**src/rtl/mem_wb_stage_if.sv**
```systemverilog
// MEM->WB boundary bundle: MEM-stage result sources in, registered writeback state out.
// Master drives the MEM side; slave is the WB stage register.
interface mem_wb_stage_if #(
  parameter int DATA_W = 32,
  parameter int RD_W   = 5,
  parameter int CNT_W  = 32
);
  logic [1:0]        MEM_out_selector;
  logic [DATA_W-1:0] MEM_pc;
  logic [DATA_W-1:0] MEM_alu_out;
  logic [DATA_W-1:0] MEM_dmem_out;
  logic [1:0]        MEM_load_size;
  logic              MEM_load_signed;
  logic [RD_W-1:0]   MEM_rd;
  logic              MEM_rf_le;
  logic              MEM_valid;
  logic              WB_stall;
  logic              WB_flush;
  logic [DATA_W-1:0] WB_data;
  logic [RD_W-1:0]   WB_rd;
  logic              WB_rf_le;
  logic              WB_valid;
  logic [CNT_W-1:0]  WB_retire_count;
  logic              WB_misaligned;

  modport master (
    output MEM_out_selector, MEM_pc, MEM_alu_out, MEM_dmem_out, MEM_load_size,
           MEM_load_signed, MEM_rd, MEM_rf_le, MEM_valid, WB_stall, WB_flush,
    input  WB_data, WB_rd, WB_rf_le, WB_valid, WB_retire_count, WB_misaligned
  );

  modport slave (
    input  MEM_out_selector, MEM_pc, MEM_alu_out, MEM_dmem_out, MEM_load_size,
           MEM_load_signed, MEM_rd, MEM_rf_le, MEM_valid, WB_stall, WB_flush,
    output WB_data, WB_rd, WB_rf_le, WB_valid, WB_retire_count, WB_misaligned
  );
endinterface

```
**src/rtl/mem_wb_stage.sv**
```systemverilog
// SPARC MEM->WB pipeline register: result select, big-endian load alignment, retire counter.
// Optional misaligned-load detection is enabled by defining MEM_WB_MISALIGN_CHECK_EN.
module mem_wb_stage #(
  parameter int DATA_W = 32,
  parameter int RD_W   = 5,
  parameter int CNT_W  = 32
) (
  input logic           clk,
  input logic           reset,
  mem_wb_stage_if.slave bus
);

  logic [7:0]        lane [4];
  logic [1:0]        offset;
  logic [7:0]        byte_sel;
  logic [15:0]       half_sel;
  logic [DATA_W-1:0] load_data;
  logic [DATA_W-1:0] result_next;
  logic              capture_le_next;

  logic [DATA_W-1:0] data_reg;
  logic [RD_W-1:0]   rd_reg;
  logic              rf_le_reg;
  logic              valid_reg;
  logic [CNT_W-1:0]  count_reg;

  assign offset = bus.MEM_alu_out[1:0];

  // Lane 0 is the most significant byte (lowest address, big-endian).
  genvar gi;
  generate
    for (gi = 0; gi < 4; gi++) begin : g_lane
      assign lane[gi] = bus.MEM_dmem_out[DATA_W-1-8*gi -: 8];
    end
  endgenerate

  always_comb begin
    byte_sel = lane[offset];
    half_sel = offset[1] ? bus.MEM_dmem_out[15:0] : bus.MEM_dmem_out[31:16];
    case (bus.MEM_load_size)
      2'b00:   load_data = {{24{bus.MEM_load_signed & byte_sel[7]}}, byte_sel};
      2'b01:   load_data = {{16{bus.MEM_load_signed & half_sel[15]}}, half_sel};
      default: load_data = bus.MEM_dmem_out;
    endcase
  end

  always_comb begin
    case (bus.MEM_out_selector)
      2'b10:   result_next = bus.MEM_alu_out;
      2'b11:   result_next = load_data;
      default: result_next = bus.MEM_pc;
    endcase
  end

`ifdef MEM_WB_MISALIGN_CHECK_EN
  logic misaligned_next;
  logic misaligned_reg;

  always_comb begin
    misaligned_next = 1'b0;
    if (bus.MEM_out_selector == 2'b11) begin
      if (bus.MEM_load_size == 2'b01)
        misaligned_next = offset[0];
      else if (bus.MEM_load_size[1])
        misaligned_next = (offset != 2'b00);
    end
  end

  assign capture_le_next = bus.MEM_rf_le & bus.MEM_valid & ~misaligned_next;

  always_ff @(posedge clk or posedge reset) begin
    if (reset)
      misaligned_reg <= 1'b0;
    else if (bus.WB_flush)
      misaligned_reg <= 1'b0;
    else if (!bus.WB_stall)
      misaligned_reg <= misaligned_next;
  end

  assign bus.WB_misaligned = misaligned_reg;
`else
  assign capture_le_next   = bus.MEM_rf_le & bus.MEM_valid;
  assign bus.WB_misaligned = 1'b0;
`endif

  // Flush only kills valid/rf_le; data and rd are don't-care and simply hold.
  always_ff @(posedge clk or posedge reset) begin
    if (reset) begin
      data_reg  <= '0;
      rd_reg    <= '0;
      rf_le_reg <= 1'b0;
      valid_reg <= 1'b0;
      count_reg <= '0;
    end else if (bus.WB_flush) begin
      rf_le_reg <= 1'b0;
      valid_reg <= 1'b0;
    end else if (!bus.WB_stall) begin
      data_reg  <= result_next;
      rd_reg    <= bus.MEM_rd;
      rf_le_reg <= capture_le_next;
      valid_reg <= bus.MEM_valid;
      if (bus.MEM_valid)
        count_reg <= count_reg + CNT_W'(1);
    end
  end

  assign bus.WB_data         = data_reg;
  assign bus.WB_rd           = rd_reg;
  assign bus.WB_rf_le        = rf_le_reg;
  assign bus.WB_valid        = valid_reg;
  assign bus.WB_retire_count = count_reg;

endmodule

```
**src/flat_wrapper.sv**
```systemverilog
// flat-port wrapper written by rule: the top's interface ports become plain ports
module mem_wb_stage_flat 
#(
  parameter int DATA_W = 32,
  parameter int RD_W   = 5,
  parameter int CNT_W  = 32
)
  (clk, reset, bus_MEM_out_selector, bus_MEM_pc, bus_MEM_alu_out, bus_MEM_dmem_out, bus_MEM_load_size, bus_MEM_load_signed, bus_MEM_rd, bus_MEM_rf_le, bus_MEM_valid, bus_WB_stall, bus_WB_flush, bus_WB_data, bus_WB_rd, bus_WB_rf_le, bus_WB_valid, bus_WB_retire_count, bus_WB_misaligned);
  mem_wb_stage_if #(.DATA_W(DATA_W), .RD_W(RD_W), .CNT_W(CNT_W)) bus_i ();
  input logic clk;
  input logic reset;
  input wire logic [$bits(bus_i.MEM_out_selector)-1:0] bus_MEM_out_selector;
  input wire logic [$bits(bus_i.MEM_pc)-1:0] bus_MEM_pc;
  input wire logic [$bits(bus_i.MEM_alu_out)-1:0] bus_MEM_alu_out;
  input wire logic [$bits(bus_i.MEM_dmem_out)-1:0] bus_MEM_dmem_out;
  input wire logic [$bits(bus_i.MEM_load_size)-1:0] bus_MEM_load_size;
  input wire logic [$bits(bus_i.MEM_load_signed)-1:0] bus_MEM_load_signed;
  input wire logic [$bits(bus_i.MEM_rd)-1:0] bus_MEM_rd;
  input wire logic [$bits(bus_i.MEM_rf_le)-1:0] bus_MEM_rf_le;
  input wire logic [$bits(bus_i.MEM_valid)-1:0] bus_MEM_valid;
  input wire logic [$bits(bus_i.WB_stall)-1:0] bus_WB_stall;
  input wire logic [$bits(bus_i.WB_flush)-1:0] bus_WB_flush;
  output wire logic [$bits(bus_i.WB_data)-1:0] bus_WB_data;
  output wire logic [$bits(bus_i.WB_rd)-1:0] bus_WB_rd;
  output wire logic [$bits(bus_i.WB_rf_le)-1:0] bus_WB_rf_le;
  output wire logic [$bits(bus_i.WB_valid)-1:0] bus_WB_valid;
  output wire logic [$bits(bus_i.WB_retire_count)-1:0] bus_WB_retire_count;
  output wire logic [$bits(bus_i.WB_misaligned)-1:0] bus_WB_misaligned;
  assign bus_i.MEM_out_selector = bus_MEM_out_selector;
  assign bus_i.MEM_pc = bus_MEM_pc;
  assign bus_i.MEM_alu_out = bus_MEM_alu_out;
  assign bus_i.MEM_dmem_out = bus_MEM_dmem_out;
  assign bus_i.MEM_load_size = bus_MEM_load_size;
  assign bus_i.MEM_load_signed = bus_MEM_load_signed;
  assign bus_i.MEM_rd = bus_MEM_rd;
  assign bus_i.MEM_rf_le = bus_MEM_rf_le;
  assign bus_i.MEM_valid = bus_MEM_valid;
  assign bus_i.WB_stall = bus_WB_stall;
  assign bus_i.WB_flush = bus_WB_flush;
  assign bus_WB_data = bus_i.WB_data;
  assign bus_WB_rd = bus_i.WB_rd;
  assign bus_WB_rf_le = bus_i.WB_rf_le;
  assign bus_WB_valid = bus_i.WB_valid;
  assign bus_WB_retire_count = bus_i.WB_retire_count;
  assign bus_WB_misaligned = bus_i.WB_misaligned;
  mem_wb_stage #(.DATA_W(DATA_W), .RD_W(RD_W), .CNT_W(CNT_W)) u_core (.clk(clk), .reset(reset), .bus(bus_i));
endmodule
```
**config.mk**
```make
export PLATFORM = ihp-sg13g2
export DESIGN_NAME = mem_wb_stage_flat
export DESIGN_NICKNAME = d
export VERILOG_FILES = /design/src/rtl/mem_wb_stage_if.sv /design/src/rtl/mem_wb_stage.sv /design/src/flat_wrapper.sv
export SDC_FILE = /design/constraint.sdc
export NUM_CORES = 1
export LEC_CHECK = 0
export BUFFER_PORTS_ARGS = -buffer_cell sg13g2_buf_2
export CAP_MARGIN = 20
export CORE_MARGIN = 17
export CORE_UTILIZATION = 46
export CTS_BUF_LIST = sg13g2_buf_4 sg13g2_buf_8
export CTS_CLUSTER_SIZE = 4
export DETAILED_ROUTE_END_ITERATION = 8
export GPL_ROUTABILITY_DRIVEN = 0
export HOLD_SLACK_MARGIN = 0.05
export PLACE_DENSITY = 0.83
export SETUP_SLACK_MARGIN = 0.5
export SKIP_LAST_GASP = 1
export SLEW_MARGIN = 0
export SYNTH_ARGS = -nofsm -noshare
export SYNTH_HDL_FRONTEND = slang
export SYNTH_SLANG_ARGS = --single-unit
export TNS_END_PERCENT = 30
```
**constraint.sdc**
```tcl
create_clock -name clk -period 2.3 [get_ports clk]
set_clock_uncertainty 0.2 [all_clocks]
set_input_delay 0.69 -clock clk [delete_from_list [all_inputs] [get_ports clk]]
set_output_delay 0.69 -clock clk [all_outputs]
set_load 0.005 [all_outputs]
```
==> results.txt, run 1 <==
The run finished, with violations left. The checks that failed: max-fanout violations. The internal power of the cells totals 2.58 mW.

For this run, the detailed router's first-pass iteration total came to 4. The total area inside the core boundary comes to 15100 µm². Overall power consumption after layout is estimated at 3.22 mW.

Detailed routing placed a total of 580 µm of wire on Metal4. The count of nets after finishing was 774. The pin count of the biggest net entering global routing is 17.

For this floorplan the total number of well-tap instances is 0. The share of power burned in registers is 58.7%. Setup repair after global routing left no endpoint under its margin.

The synthesized area per cell came out at 16.3 µm². Across the run, the number of max-cap violations was 0. The routed design uses 8750 µm of Metal3 wire.

In this run, the clock network consumes 27.7% of the power. The tools report the capturing element type of the critical path as a register. The via count of the first global-routing pass is 4115, and the final-report hold violation count is 0. Pin placement for this block handled 184 I/O pins.

For this run, the leading register cell type out of synthesis is dfrbpq_1. The logs give 0 for the number of buffers inserted by hold repair at cts and 71 for the total number of clock tree sinks. After clock tree synthesis, the clock-pin slew on the worst setup and hold paths is 0.03 ns. For the number of design rule violations left after detail routing, the log shows 0.

For the pin with the worst max-slew slack, the measured transition is 0.404 ns. The repair_antennas step left the layout with diodes totalling 0. In the synthesized netlist, the cells that appear most often are dfrbpq_1 (71), o21ai_1 (52), buf_1 (35).

The number of warning messages in the yosys log came out at 1. Of all nets on the critical path, the largest fanout is 8. The later pin in the worst-skew pair is clocked with a latency of 0.33 ns.

The total via count in the routed design is 4055. The cell accounting for the most synthesized area was dfrbpq_1. The cell sitting at the root of the clock tree is a buf_4.

The run gives 0.644 mW as the total net switching power. The via density per instance was 6.06; the switching share of power was 20.0%. The tools report the category of the worst setup path launch point as a primary input. The logs give 6830 µV for the worst ir drop on vdd and 0 for the number of buffers inserted by post-CTS setup repair. Across every metal layer, demand over resource in global routing totals 10.1%. The routed length on Metal2 is 10200 µm. The tools report the max-fanout violation count as 1. In the final layout, the multi-input gates occupy 3260 µm². The maximum level of the CTS H-tree came out at 4. Of the cells placed in the final design, the portion with a size suffix greater than 1 is 30.6%.

From left edge to right edge, the die measures 159 µm. Buffers inserted during clock tree synthesis total 17. After filler insertion, the fill cell instance count of the layout stands at 804.

The data arrival at the endpoint of the critical path came out at 1.75 ns. Synthesis produced a netlist whose cell count is 442. The analysis attributes to cell leakage a power of 411 nW.

The number of I/O port buffers was 182; the power per cell area was 342 nW/µm². The number of nets handed over by synthesis was 554. Combinational cells account for 13.5% of the total power. The final clock period utilization by the worst path is 75.6%. Sequential standard cell area: 3480 µm². TritonCTS built the clock tree. The detail route stage leaves a number of antenna-violating nets equal to 0.

The run gives 2 as the maximum count of clock buffers along a single path. In the post-synthesis netlist, the cell with the most instances is dfrbpq_1. For this run the aggregate overflow at the end of global routing stands at 0. The accumulated negative setup slack is 0 ns. The first global-routing pass estimated 29100 µm of wire. Counting flops and latches in the post-synthesis netlist gives 71. Of the post-synthesis cell area, the dominant cell type holds 48.3%. The class of the tightest hold or removal check is register to register. The total die area came out at 25300 µm². The floorplan has 32 rows.

Final hold analysis gives a worst-case slack of 0.0823 ns. The max-slew violation count came out at 0. Measured against its own limit, the worst slew margin works out to 83.9%. The critical path data required time was 2.31 ns.

Counting I/O delays and the setup requirement, the final critical path takes 1.74 ns. The number of antenna violations at the first check in global routing is 0, and the total setup violations reported at the end of the flow is 0. Summing the sequential cell areas from Yosys gives 48.3% of the chip area.

After synthesis the cells add up to 7210 µm². The HPWL after detailed placement is 16100 µm. Post-cts repair resize count: 0. After synthesis, the netlist uses 30 different library cells. The number of design-rule violations left by the first detailed-router iteration was 221. For this run, the top clock speed supported by timing is 0.575 GHz. The final routed wire length divided by cell count came out at 29.2 µm.

Summed over all layers, the routed wires come to 19500 µm. The effective utilization at floorplan came out at 47.8%. The area added between synthesis and finish works out to 30.8%. The critical path in this run is classified as primary input to register. Sorting the synthesized cells by area gives the leading types as dfrbpq_1 (48%), o21ai_1 (6.5%), a221oi_1 (6.0%). Die height: 159 µm.
## through the flow
stage | setup slack (ns) | instance area [µm²] | std cells | util, %
floorplan | 0.334 | 7210 | 442 | -
global placement | 0.259 | 8980 | 643 | 59.5
detailed placement | 0.206 | 8980 | 643 | 59.5
CTS | 0.556 | 9430 | 669 | 62.4
global route | 0.505 | 9430 | 669 | 62.4
finish | 0.560 | 9430 | 669 | 62.4
## layout by cell type (no fill, tap or decap), drive strengths merged, types with 5 or more instances in the layout
cell / synthesis / layout
buf: 37 / 255
dfrbpq: 71 / 71
o21ai: 52 / 52
inv: 33 / 42
a221oi: 30 / 30
nand2: 28 / 28
xnor2: 27 / 27
a22oi: 26 / 26
a21oi: 22 / 22
and2: 21 / 21
nand3: 19 / 19
nor2: 15 / 15
nand4: 11 / 11
nor2b: 9 / 9
and3: 9 / 9
mux2: 8 / 8
xor2: 5 / 5
## kinds of logic after synthesis
kind of cell | after synthesis | share of synthesized area [%]
XOR/XNOR | 32 | 6.44
AO/OA/AOI/OAI | 131 | 19.4
flip-flops | 71 | 48.3
multiplexers | 10 | 3.07
AND/OR/NAND/NOR | 127 | 16.2
other | 1 | 0.101
buffers and inverters | 70 | 6.47
## path summary, 6_finish.rpt
path,slack (ns),cells after the start,startpoint,end
worst max-delay path,0.56,7,bus_MEM_valid,u_core.bus.WB_retire_count[29]
worst min-delay path,0.08,2,u_core.bus.WB_data[5],u_core.bus.WB_data[5]
worst max register to register,0.75,6,u_core.bus.WB_retire_count[0],u_core.bus.WB_retire_count[29]
worst min register to register,0.08,2,u_core.bus.WB_data[5],u_core.bus.WB_data[5]
max in group asynchronous,1.03,4,reset,u_core.bus.WB_retire_count[21]
min in group asynchronous,0.51,3,reset,u_core.bus.WB_data[6]
## metal layers
layer	vias to the layer above	track usage [%]	part of all wire [%]
Metal5	-	0	0
Metal4	0	0	3.0
Metal3	109	16.2	45
Metal2	1866	25.4	52
Metal1	2080	-	-
## registers in the layout, summed over array words and instances, names as in the netlist
signal and cells:
u_core.bus.WB_retire_count 32, u_core.bus.WB_data 32, u_core.bus.WB_rd 5, u_core.bus.WB_rf_le 1, u_core.bus.WB_valid 1
## power groups by stage
| stage | Clock (mW) | Combinational (mW) | Sequential, mW |
|---|---|---|---|
| final | 0.894 | 0.436 | 1.89 |
| after global routing | 0.961 | 0.475 | 1.91 |
| after CTS | 0.904 | 0.436 | 1.89 |
| after floorplan | 0 | 0.182 | 1.90 |
| after detailed placement | 0 | 0.435 | 1.91 |
| after global placement | 0 | 0.422 | 1.90 |
## critical path, cell delays in order
cell and delay [ns]:
buf_2 0.08, nand4_1 0.22, nor4_2 0.18, and2_1 0.18
buf_2 0.14, nand4_1 0.14, xnor2_1 0.11
## final cells by class
class	count	share of cell area, %
inverter	33	1.92
clock inverter	9	0.520
sequential	71	36.9
multi-input combinational	300	34.6
clock buffer	17	4.16
timing repair buffer	238	21.9
tie	1	0.0770
No activity file was read; power rests on OpenSTA's default activity.
==> inputs of run 2 (changes only) <==
Settings changed: ABC_AREA set to 1, CORE_UTILIZATION 46 to 51, PLACE_DENSITY 0.83 to 0.87.
Clock period 2.3 ns to 1.8 ns, I/O delays scaled along.
==> run 2 against run 1 <==
  * Via count up 12%
  * Utilization is 16 points higher
  * The flow still finishes with violations (max-fanout violations)
  * Global-route usage grew 1.6 points
  * Highest routed layer is now Metal5
==> results.txt, run 2 <==
The accumulated negative setup slack came out at 0 ns (unchanged). STA classifies the critical path startpoint as a primary input. Among cell families on the critical path, the largest total delay comes from simple AND/OR/NAND/NOR gates. The final-report hold violation count came out at 0 (unchanged). The final standard cell utilization of the core was 78.7% (+16 points); the total die area was 23000 µm² (-9.3%).

Critical path start-end classification: primary input to register. The max-slew violation count was 0 (unchanged). Summed over all instances, the cell type with the most area after synthesis is dfrbpq_1. For the effective utilization at floorplan, the log shows 53.1% (+5.4 points). The total number of clock tree sinks is 71 (unchanged), and the number of placed instances with taps included is 672 (+4.5%). By instance count, the cell type seen most on the critical path is buf_1. The run gives 16200 µm (+0.24%) as the half-perimeter wire length of the detailed placement result. The checks that failed: max-fanout violations. The pin count of the biggest net entering global routing came out at 17 (unchanged). The switching share of power is 19.7% (-0.28 points), and the data arrival at the endpoint of the critical path is 1.45 ns (-0.30 ns). TritonCTS built the clock tree. The total net switching power was 0.830 mW (+29%); the register bit count reported by yosys was 71 (unchanged).

After layout, the worst path uses 79.9% of the clock period. The maximum fanout along the worst path works out to 4 (-4). By count the netlist is led by nand2_1 (76), dfrbpq_1 (71), nor2_1 (44). The internal power summed over all cells came out at 3.38 mW (+31%).

The area share of the leading cell type in the synthesized netlist is 49.3% (+1.0 points), and the die height is 152 µm (-4.7%). For the total setup violations reported at the end of the flow, the log shows 0 (unchanged). Total via count in the routed design: 4533 (+12%). The tools report the worst ir drop on vdd as 8230 µV (+20%). The final non-filler cell total was 757 (+13%); the worst max-slew margin expressed relative to the limit was 91.0% (+7.2 points).

The number of well taps was 0 (unchanged). In this run the clock root is driven by a buf_4. The tools report the number of warning messages in the yosys log as 1 (unchanged). The final routed wire length divided by cell count is 27.9 µm (-4.5%). Sum of buffers and inverters on the critical path: 4 (+2). The count of unique library cells instantiated by Yosys was 22 (-27%); the largest incremental delay on the critical path was 0.15 ns (-0.07 ns).

The run gives 30700 µm (+5.4%) as the wire length of the first global-routing pass. For this run, the leading register cell type out of synthesis is dfrbpq_1. The insertion delay of the later-clocked pin in the worst-skew pair is 0.33 ns (about the same). The run gives 1 (unchanged) as the max-fanout violation count. The most frequent cell after synthesis is nand2_1. The number of buffers inserted by hold repair at cts was 0 (unchanged); the worst hold margin was 0.0987 ns (+0.0164 ns). The run gives 350 (+58%) as the number of design-rule violations left by the first detailed-router iteration. The tools report the number of top-level design ports as 184 (unchanged). The tools report the number of design rule violations left after detail routing as 0 (unchanged). The most common cell after layout, fill and taps aside is buf_2. Timing would allow up to 0.695 GHz.

For the synthesized netlist net count, the log shows 569 (+2.7%). The maximum count of clock buffers along a single path is 2 (unchanged). First-pass iteration count of the detailed router: 5 (+1).

The post-synthesis instance area was 7060 µm² (-2.1%). Setup repair after global routing could not meet its margin everywhere. For the critical path data required time, the log shows 1.81 ns (-0.50 ns). The slowest stage of the critical path is the nand3_1 cell. Ranked by total cell area, the synthesized netlist is headed by dfrbpq_1 (49%), nand2_1 (7.8%), a221oi_1 (6.4%).

The fraction of layout cells with a size suffix above 1 works out to 43.1% (+12 points). The via count of the first global-routing pass is 4411 (+7.2%), and the maximum level of the CTS H-tree is 4 (unchanged). The combinational cell fraction of total power is 15.9% (+2.4 points), and the number of I/O port buffers is 182 (unchanged). The synthesized area per cell works out to 15.4 µm² (-5.3%).

The clock-pin slew on the worst setup and hold paths was 0.03 ns (about the same). The die outline width is 152 µm (-4.7%). The class of the tightest hold or removal check was register to register. Power per cell area: 403 nW/µm² (+18%). The via density per instance came out at 5.99 (-1.2%).

STA classifies the critical path endpoint as a register. The global route total overflow is 0 (unchanged), and the static power due to leakage is 260 nW (-37%). From synthesis to final layout, the design area changed by 48.2%. The run gives 17 (unchanged) as the number of buffers created by CTS. The count of nets after finishing came out at 862 (+11%). The cell area after placement was 9010 µm² (+0.26%). The run finished, with violations left. The total global-route track usage is 11.7% (+1.6 points).

The area of the core was 13300 µm² (-12%). Walking the worst path, the cells encountered are buf_16 > nor2_2 > nand2_2 > buf_2 > buf_1 > buf_1 > nor2_1 > nand3_1 > xnor2_1. The tools report the number of antenna violations at the first check in global routing as 0 (unchanged). The number of max-cap violations was 0 (unchanged).

The tools report the relative contribution of the clock network to total power as 26.7% (-1.0 points). The count of standard-cell rows is 30 (-6.3%), and the count of antenna diodes in the layout is 0 (unchanged). The number of instances in the synthesized netlist was 457 (+3.4%).

The post-route cell area is 10500 µm² (+11%), and the routed wire length is 21100 µm (+8.1%). The slew at the pin with the worst max-slew slack works out to 0.225 ns (-0.179 ns). The library cells used most frequently in the layout, excluding fill and tap cells, are buf_2 (197), buf_1 (82), nand2_1 (60). The final antenna-violating net count was 0 (unchanged).

The worst path in the final design needs a cycle of 1.44 ns, including I/O delays and setup. The tools report the sequential area share after synthesis as 49.3% (+1.0 points). The share of power burned in registers came out at 57.3% (-1.4 points).
-- run 2: changes by cell type after synthesis, sizes merged, moves of 10 or more --
cell	previous run	this run
nand2	28	78
xnor2	27	10
nor2	15	47
nand3	19	33
a21oi	22	38
buf	37	27
o21ai	52	14
a22oi	26	16
and2	21	0
-- run 2: tightest hold or removal path, delay by kind of cell, from the launching register on --
family | cells | cell delay (ns)
flip-flops | 1 | 0.18
buffers and inverters | 1 | 0.03
AO/OA/AOI/OAI | 1 | 0.06
-- run 2: worst paths after layout --
path | startpoint | endpoint | slack (ns) | depth (start not counted)
min in group asynchronous | reset | u_core.bus.WB_retire_count[21] | 0.24 | 2
max in group asynchronous | reset | u_core.bus.WB_data[12] | 0.78 | 4
worst min-delay path | u_core.bus.WB_data[4] | u_core.bus.WB_data[4] | 0.1 | 2
worst max-delay path | bus_WB_flush | u_core.bus.WB_retire_count[9] | 0.36 | 9
worst max register to register | u_core.bus.WB_retire_count[20] | u_core.bus.WB_retire_count[29] | 0.40 | 10
worst min register to register | u_core.bus.WB_data[4] | u_core.bus.WB_data[4] | 0.1 | 2
-- run 2: metal layers --
metal,routed length (µm),vias to the layer above,GRT usage (%)
Metal5,2,-,0
Metal2,11400,2101,31.5
Metal4,1400,2,0.631
Metal3,8320,204,16.5
Metal1,-,2226,-
-- run 2: timing repair --
action | 4_1_cts | 5_1_grt
setup buffers | 22 | 37
pin swaps | 12 | 22
cloned | 0 | 0
endpoints found under the setup margin | 121 | 125
gates resized for setup | 69 | 50
-- run 2: logic make-up after synthesis --
family / synth area share, %
other: 0.103
AO/OA/AOI/OAI: 17.1
buffers and inverters: 5.63
AND/OR/NAND/NOR: 20.8
XOR/XNOR: 3.91
multiplexers: 3.09
flip-flops: 49.3
-- run 2: through the flow --
step,power (mW),setup WS (ns)
3_3_place_gp,2.93,0.0621
2_1_floorplan,2.62,0.120
4_1_cts,4.13,0.436
5_1_grt,4.37,0.298
3_5_place_dp,2.95,-0.00490
6_report,4.21,0.362
-- run 2: final cells by class --
class                   instances  area [µm²]
clock buffers                  17         392
fillers                       568        2820
inverters                      37         220
clock inverters                 9        49.0
repair buffers                301        2930
tie cells                       1        7.26
multi-input cells             321        3300
flip-flops and latches         71        3550
-- run 2: power by group through the flow --
stage | sequential (mW) | clock, mW | combinational [mW]
2_1_floorplan | 2.40 | 0 | 0.218
3_3_place_gp | 2.40 | 0 | 0.526
3_5_place_dp | 2.41 | 0 | 0.542
4_1_cts | 2.40 | 1.13 | 0.596
5_1_grt | 2.43 | 1.21 | 0.733
6_report | 2.41 | 1.12 | 0.671
==> inputs of run 3 (changes only) <==
Clock period 1.8 ns to 1.5 ns, I/O delays scaled along.
==> run 3 against run 2 <==
  * The run still ends with max-fanout violations unresolved
  * Sequential cell count stayed put
  * Non-clock buffer count is 53 higher
  * First-iteration DRC count is 23% higher
  * Register-to-register slack worse by 0.34 ns
  * Sequential share of layout area is 2.0 points lower
  * Global-route usage is 1.1 points higher
  * Critical endpoint is now u_core.bus.WB_retire_count[27]
  * Via count is 12% higher
  * Sequential power is 20% higher
  * Largest power group unchanged
  * Clock power is 26% higher
  * Worst setup slack worse by 0.31 ns
  * Total power is 25% higher
==> results.txt, run 3 (synthesized netlist as in run 2, its figures left out) <==
The logs give 0.06 ns (-0.34 ns) for the flop-to-flop setup slack and 4622 (+4.8%) for the via count of the first global-routing pass. The share of power burned in registers is 55.0% (-2.3 points), and the final standard cell utilization of the core is 83.4% (+4.6 points). The tools report the critical register-to-register path endpoint as u_core.bus.WB_retire_count[27]. The tools report the insertion delay of the later-clocked pin in the worst-skew pair as 0.33 ns (about the same). The worst hold path begins at bus_MEM_rf_le. The tools report the effective utilization at floorplan as 53.1% (unchanged). Class of the tightest hold or removal check: primary input to register. The worst setup path is of the register to register kind. In the layout the commonest cells are buf_2 (197), buf_1 (125), nand2_1 (54). TritonCTS built the clock tree. For the number of max-cap violations, the log shows 0 (unchanged). Post-route cell area: 11100 µm² (+5.9%). Count of antenna diodes in the layout: 0 (unchanged). The final antenna-violating net count was 0 (unchanged); the cell depth of the worst hold path was 3 (+1). The run gives 30 (unchanged) as the count of standard-cell rows.

The worst min-delay path endpoint is u_core.bus.WB_rf_le. The power per cell area is 475 nW/µm² (+18%). The area added between synthesis and finish was 57.0%. Setup repair after global routing could not meet its margin everywhere. The slew at the pin with the worst max-slew slack was 0.262 ns (+0.0366 ns); the internal power summed over all cells was 4.16 mW (+23%).

The routed length on Metal2 was 12800 µm (+12%). The slowest stage of the critical path belongs to the cell dfrbpq_2. The number of design rule violations left after detail routing was 0 (unchanged). The number of well taps was 0 (unchanged); the critical path data required time was 1.50 ns (-0.31 ns). Metal3 layer wire length in the routed design: 9110 µm (+9.6%). The run gives 0 (unchanged) as the max-slew violation count.

The critical path starts at u_core.bus.WB_retire_count[20]. Leaving out fill and tap cells, the most frequent cell in the layout is buf_2. Clock-pin slew on the worst setup and hold paths: 0.04 ns (about the same).

The largest incremental delay on the critical path is 0.21 ns (+0.06 ns). The routed wire length is 24200 µm (+15%), and the final-report hold violation count is 0 (unchanged). The number of buffers inserted by hold repair at cts was 0 (unchanged). The sum of buffers and inverters on the critical path is 3 (-1), and the power consumption is 5.26 mW (+25%). The number of placed instances with taps included is 702 (+4.5%). The data arrival at the endpoint of the critical path is 1.44 ns (about the same), and the first-pass iteration count of the detailed router is 5 (unchanged).

The tools report the maximum level of the CTS H-tree as 4 (unchanged). The run finished, with violations left. The total number of clock tree sinks is 71 (unchanged), and the number of buffers created by CTS is 17 (unchanged). The die height is 152 µm (unchanged).

The tools report the number of antenna violations at the first check in global routing as 0 (unchanged). The global route total overflow was 0 (unchanged). The run gives 26.7% (about the same) as the relative contribution of the clock network to total power. The final clock period utilization by the worst path came out at 96.3%. The total global-route track usage was 12.8% (+1.1 points). The worst ir drop on vdd is 6200 µV (-25%), and the count of nets after finishing is 915 (+6.1%). The switching share of power came out at 20.9% (+1.2 points). Total setup violations reported at the end of the flow: 0 (unchanged). Total via count in the routed design: 5094 (+12%). The logs give 2 (unchanged) for the maximum count of clock buffers along a single path and 23000 µm² (unchanged) for the total die area. The length in cells of the worst reg-to-reg path is 10 (unchanged).

The fraction of layout cells with a size suffix above 1 is 42.5% (-0.60 points), and the max-fanout violation count is 1 (unchanged). The number of I/O port buffers is 182 (unchanged). The cell family contributing the most delay on the critical path is simple AND/OR/NAND/NOR gates. The tools report the maximum operating frequency as 0.692 GHz. For the final non-filler cell total, the log shows 810 (+7.0%). The checks that failed: max-fanout violations.

The area of the core came out at 13300 µm² (unchanged). The worst setup path is captured at a register. Walking the worst path, the cells encountered are nand2_2 > nor3_2 > buf_2 > nand2_2 > nor2_2 > nand2_2 > nor3_2 > buf_8 > buf_2 > xor2_1. The worst max-slew margin expressed relative to the limit is 89.6% (-1.5 points), and the number of top-level design ports is 184 (unchanged). The beginning of the worst register-to-register path was u_core.bus.WB_retire_count[20]. The cell area after placement was 9340 µm² (+3.7%); the wire length of the first global-routing pass was 33400 µm (+8.6%).

In this run the clock root is driven by a buf_4. Time the final worst path needs with I/O delays and setup: 1.44 ns. The routed length on Metal4 was 2320 µm (+66%). Via density per instance: 6.29 (+5.0%).

The final routed wire length divided by cell count is 29.9 µm (+7.2%). The category of the worst setup path launch point was a register. The number of design-rule violations left by the first detailed-router iteration was 430 (+23%); the static power due to leakage was 249 nW (-4.2%). The total net switching power is 1.10 mW (+33%), and the pin count of the biggest net entering global routing is 17 (unchanged). Die outline width: 152 µm (unchanged).

The logs give 18.2% (+2.3 points) for the combinational cell fraction of total power and 16400 µm (+1.3%) for the half-perimeter wire length of the detailed placement result. Among the stages of the critical path, the cell type that occurs most often is nand2_2. The maximum fanout along the worst path works out to 7 (+3).
run 3: changes by cell type in the layout (fill, tap and decap cells not counted), sizes merged:
cell / change
buf: +53
run 3: how the worst max path moves through the flow:
| stage | end | slack, ns | cells after the start |
|---|---|---|---|
| 3_5_place_dp | u_core.bus.WB_retire_count[30] | -0.19 | 9 |
| 4_1_cts | u_core.bus.WB_retire_count[30] | 0.16 | 8 |
| 6_report | u_core.bus.WB_retire_count[27] | 0.06 | 10 |
| 3_3_place_gp | u_core.bus.WB_retire_count[18] | -0.10 | 9 |
| 2_1_floorplan | u_core.bus.WB_retire_count[18] | -0.09 | 7 |
| 5_1_grt | u_core.bus.WB_retire_count[27] | -0.03 | 10 |
run 3: per-layer routing:
| layer | global-route usage (%) | vias to the layer above | part of all wire, % |
|---|---|---|---|
| Metal5 | 0 | - | 0.021 |
| Metal4 | 0.789 | 2 | 9.6 |
| Metal3 | 17.3 | 348 | 38 |
| Metal2 | 35.5 | 2411 | 53 |
| Metal1 | - | 2333 | - |
run 3: stage by stage:
stage               setup slack, ns  TNS, ns  hold WS (ns)
finish                       0.0556        0        0.0942
global route                -0.0328  -0.0630        0.0814
CTS                           0.163        0        0.0821
detailed placement           -0.188    -5.92        0.0809
global placement             -0.101    -2.14        0.0756
floorplan                   -0.0895    -2.08        0.0714
run 3: timing repair:
item	4_1_cts	5_1_grt
resized for setup	86	48
pin swaps	26	23
setup endpoints to repair	139	139
setup buffers	50	32
run 3: power groups by stage:
stage | registers, mW | clock network, mW | logic [mW]
2_1_floorplan | 2.88 | 0 | 0.263
3_3_place_gp | 2.88 | 0 | 0.665
3_5_place_dp | 2.89 | 0 | 0.686
4_1_cts | 2.88 | 1.37 | 0.820
5_1_grt | 2.90 | 1.49 | 1.03
6_report | 2.89 | 1.41 | 0.959
run 3: tightest hold or removal path: stages:
cell and delay [ns]:
buf_2 0.06, inv_1 0.03, o21ai_1 0.05
run 3: layout make-up:
type	instances	area, µm²
fill	454	2210
timing repair buffer	354	3490
clock buffer	17	392
multi-input combinational	321	3340
inverter	37	252
sequential	71	3540
tie	1	7.26
clock inverter	9	49.0
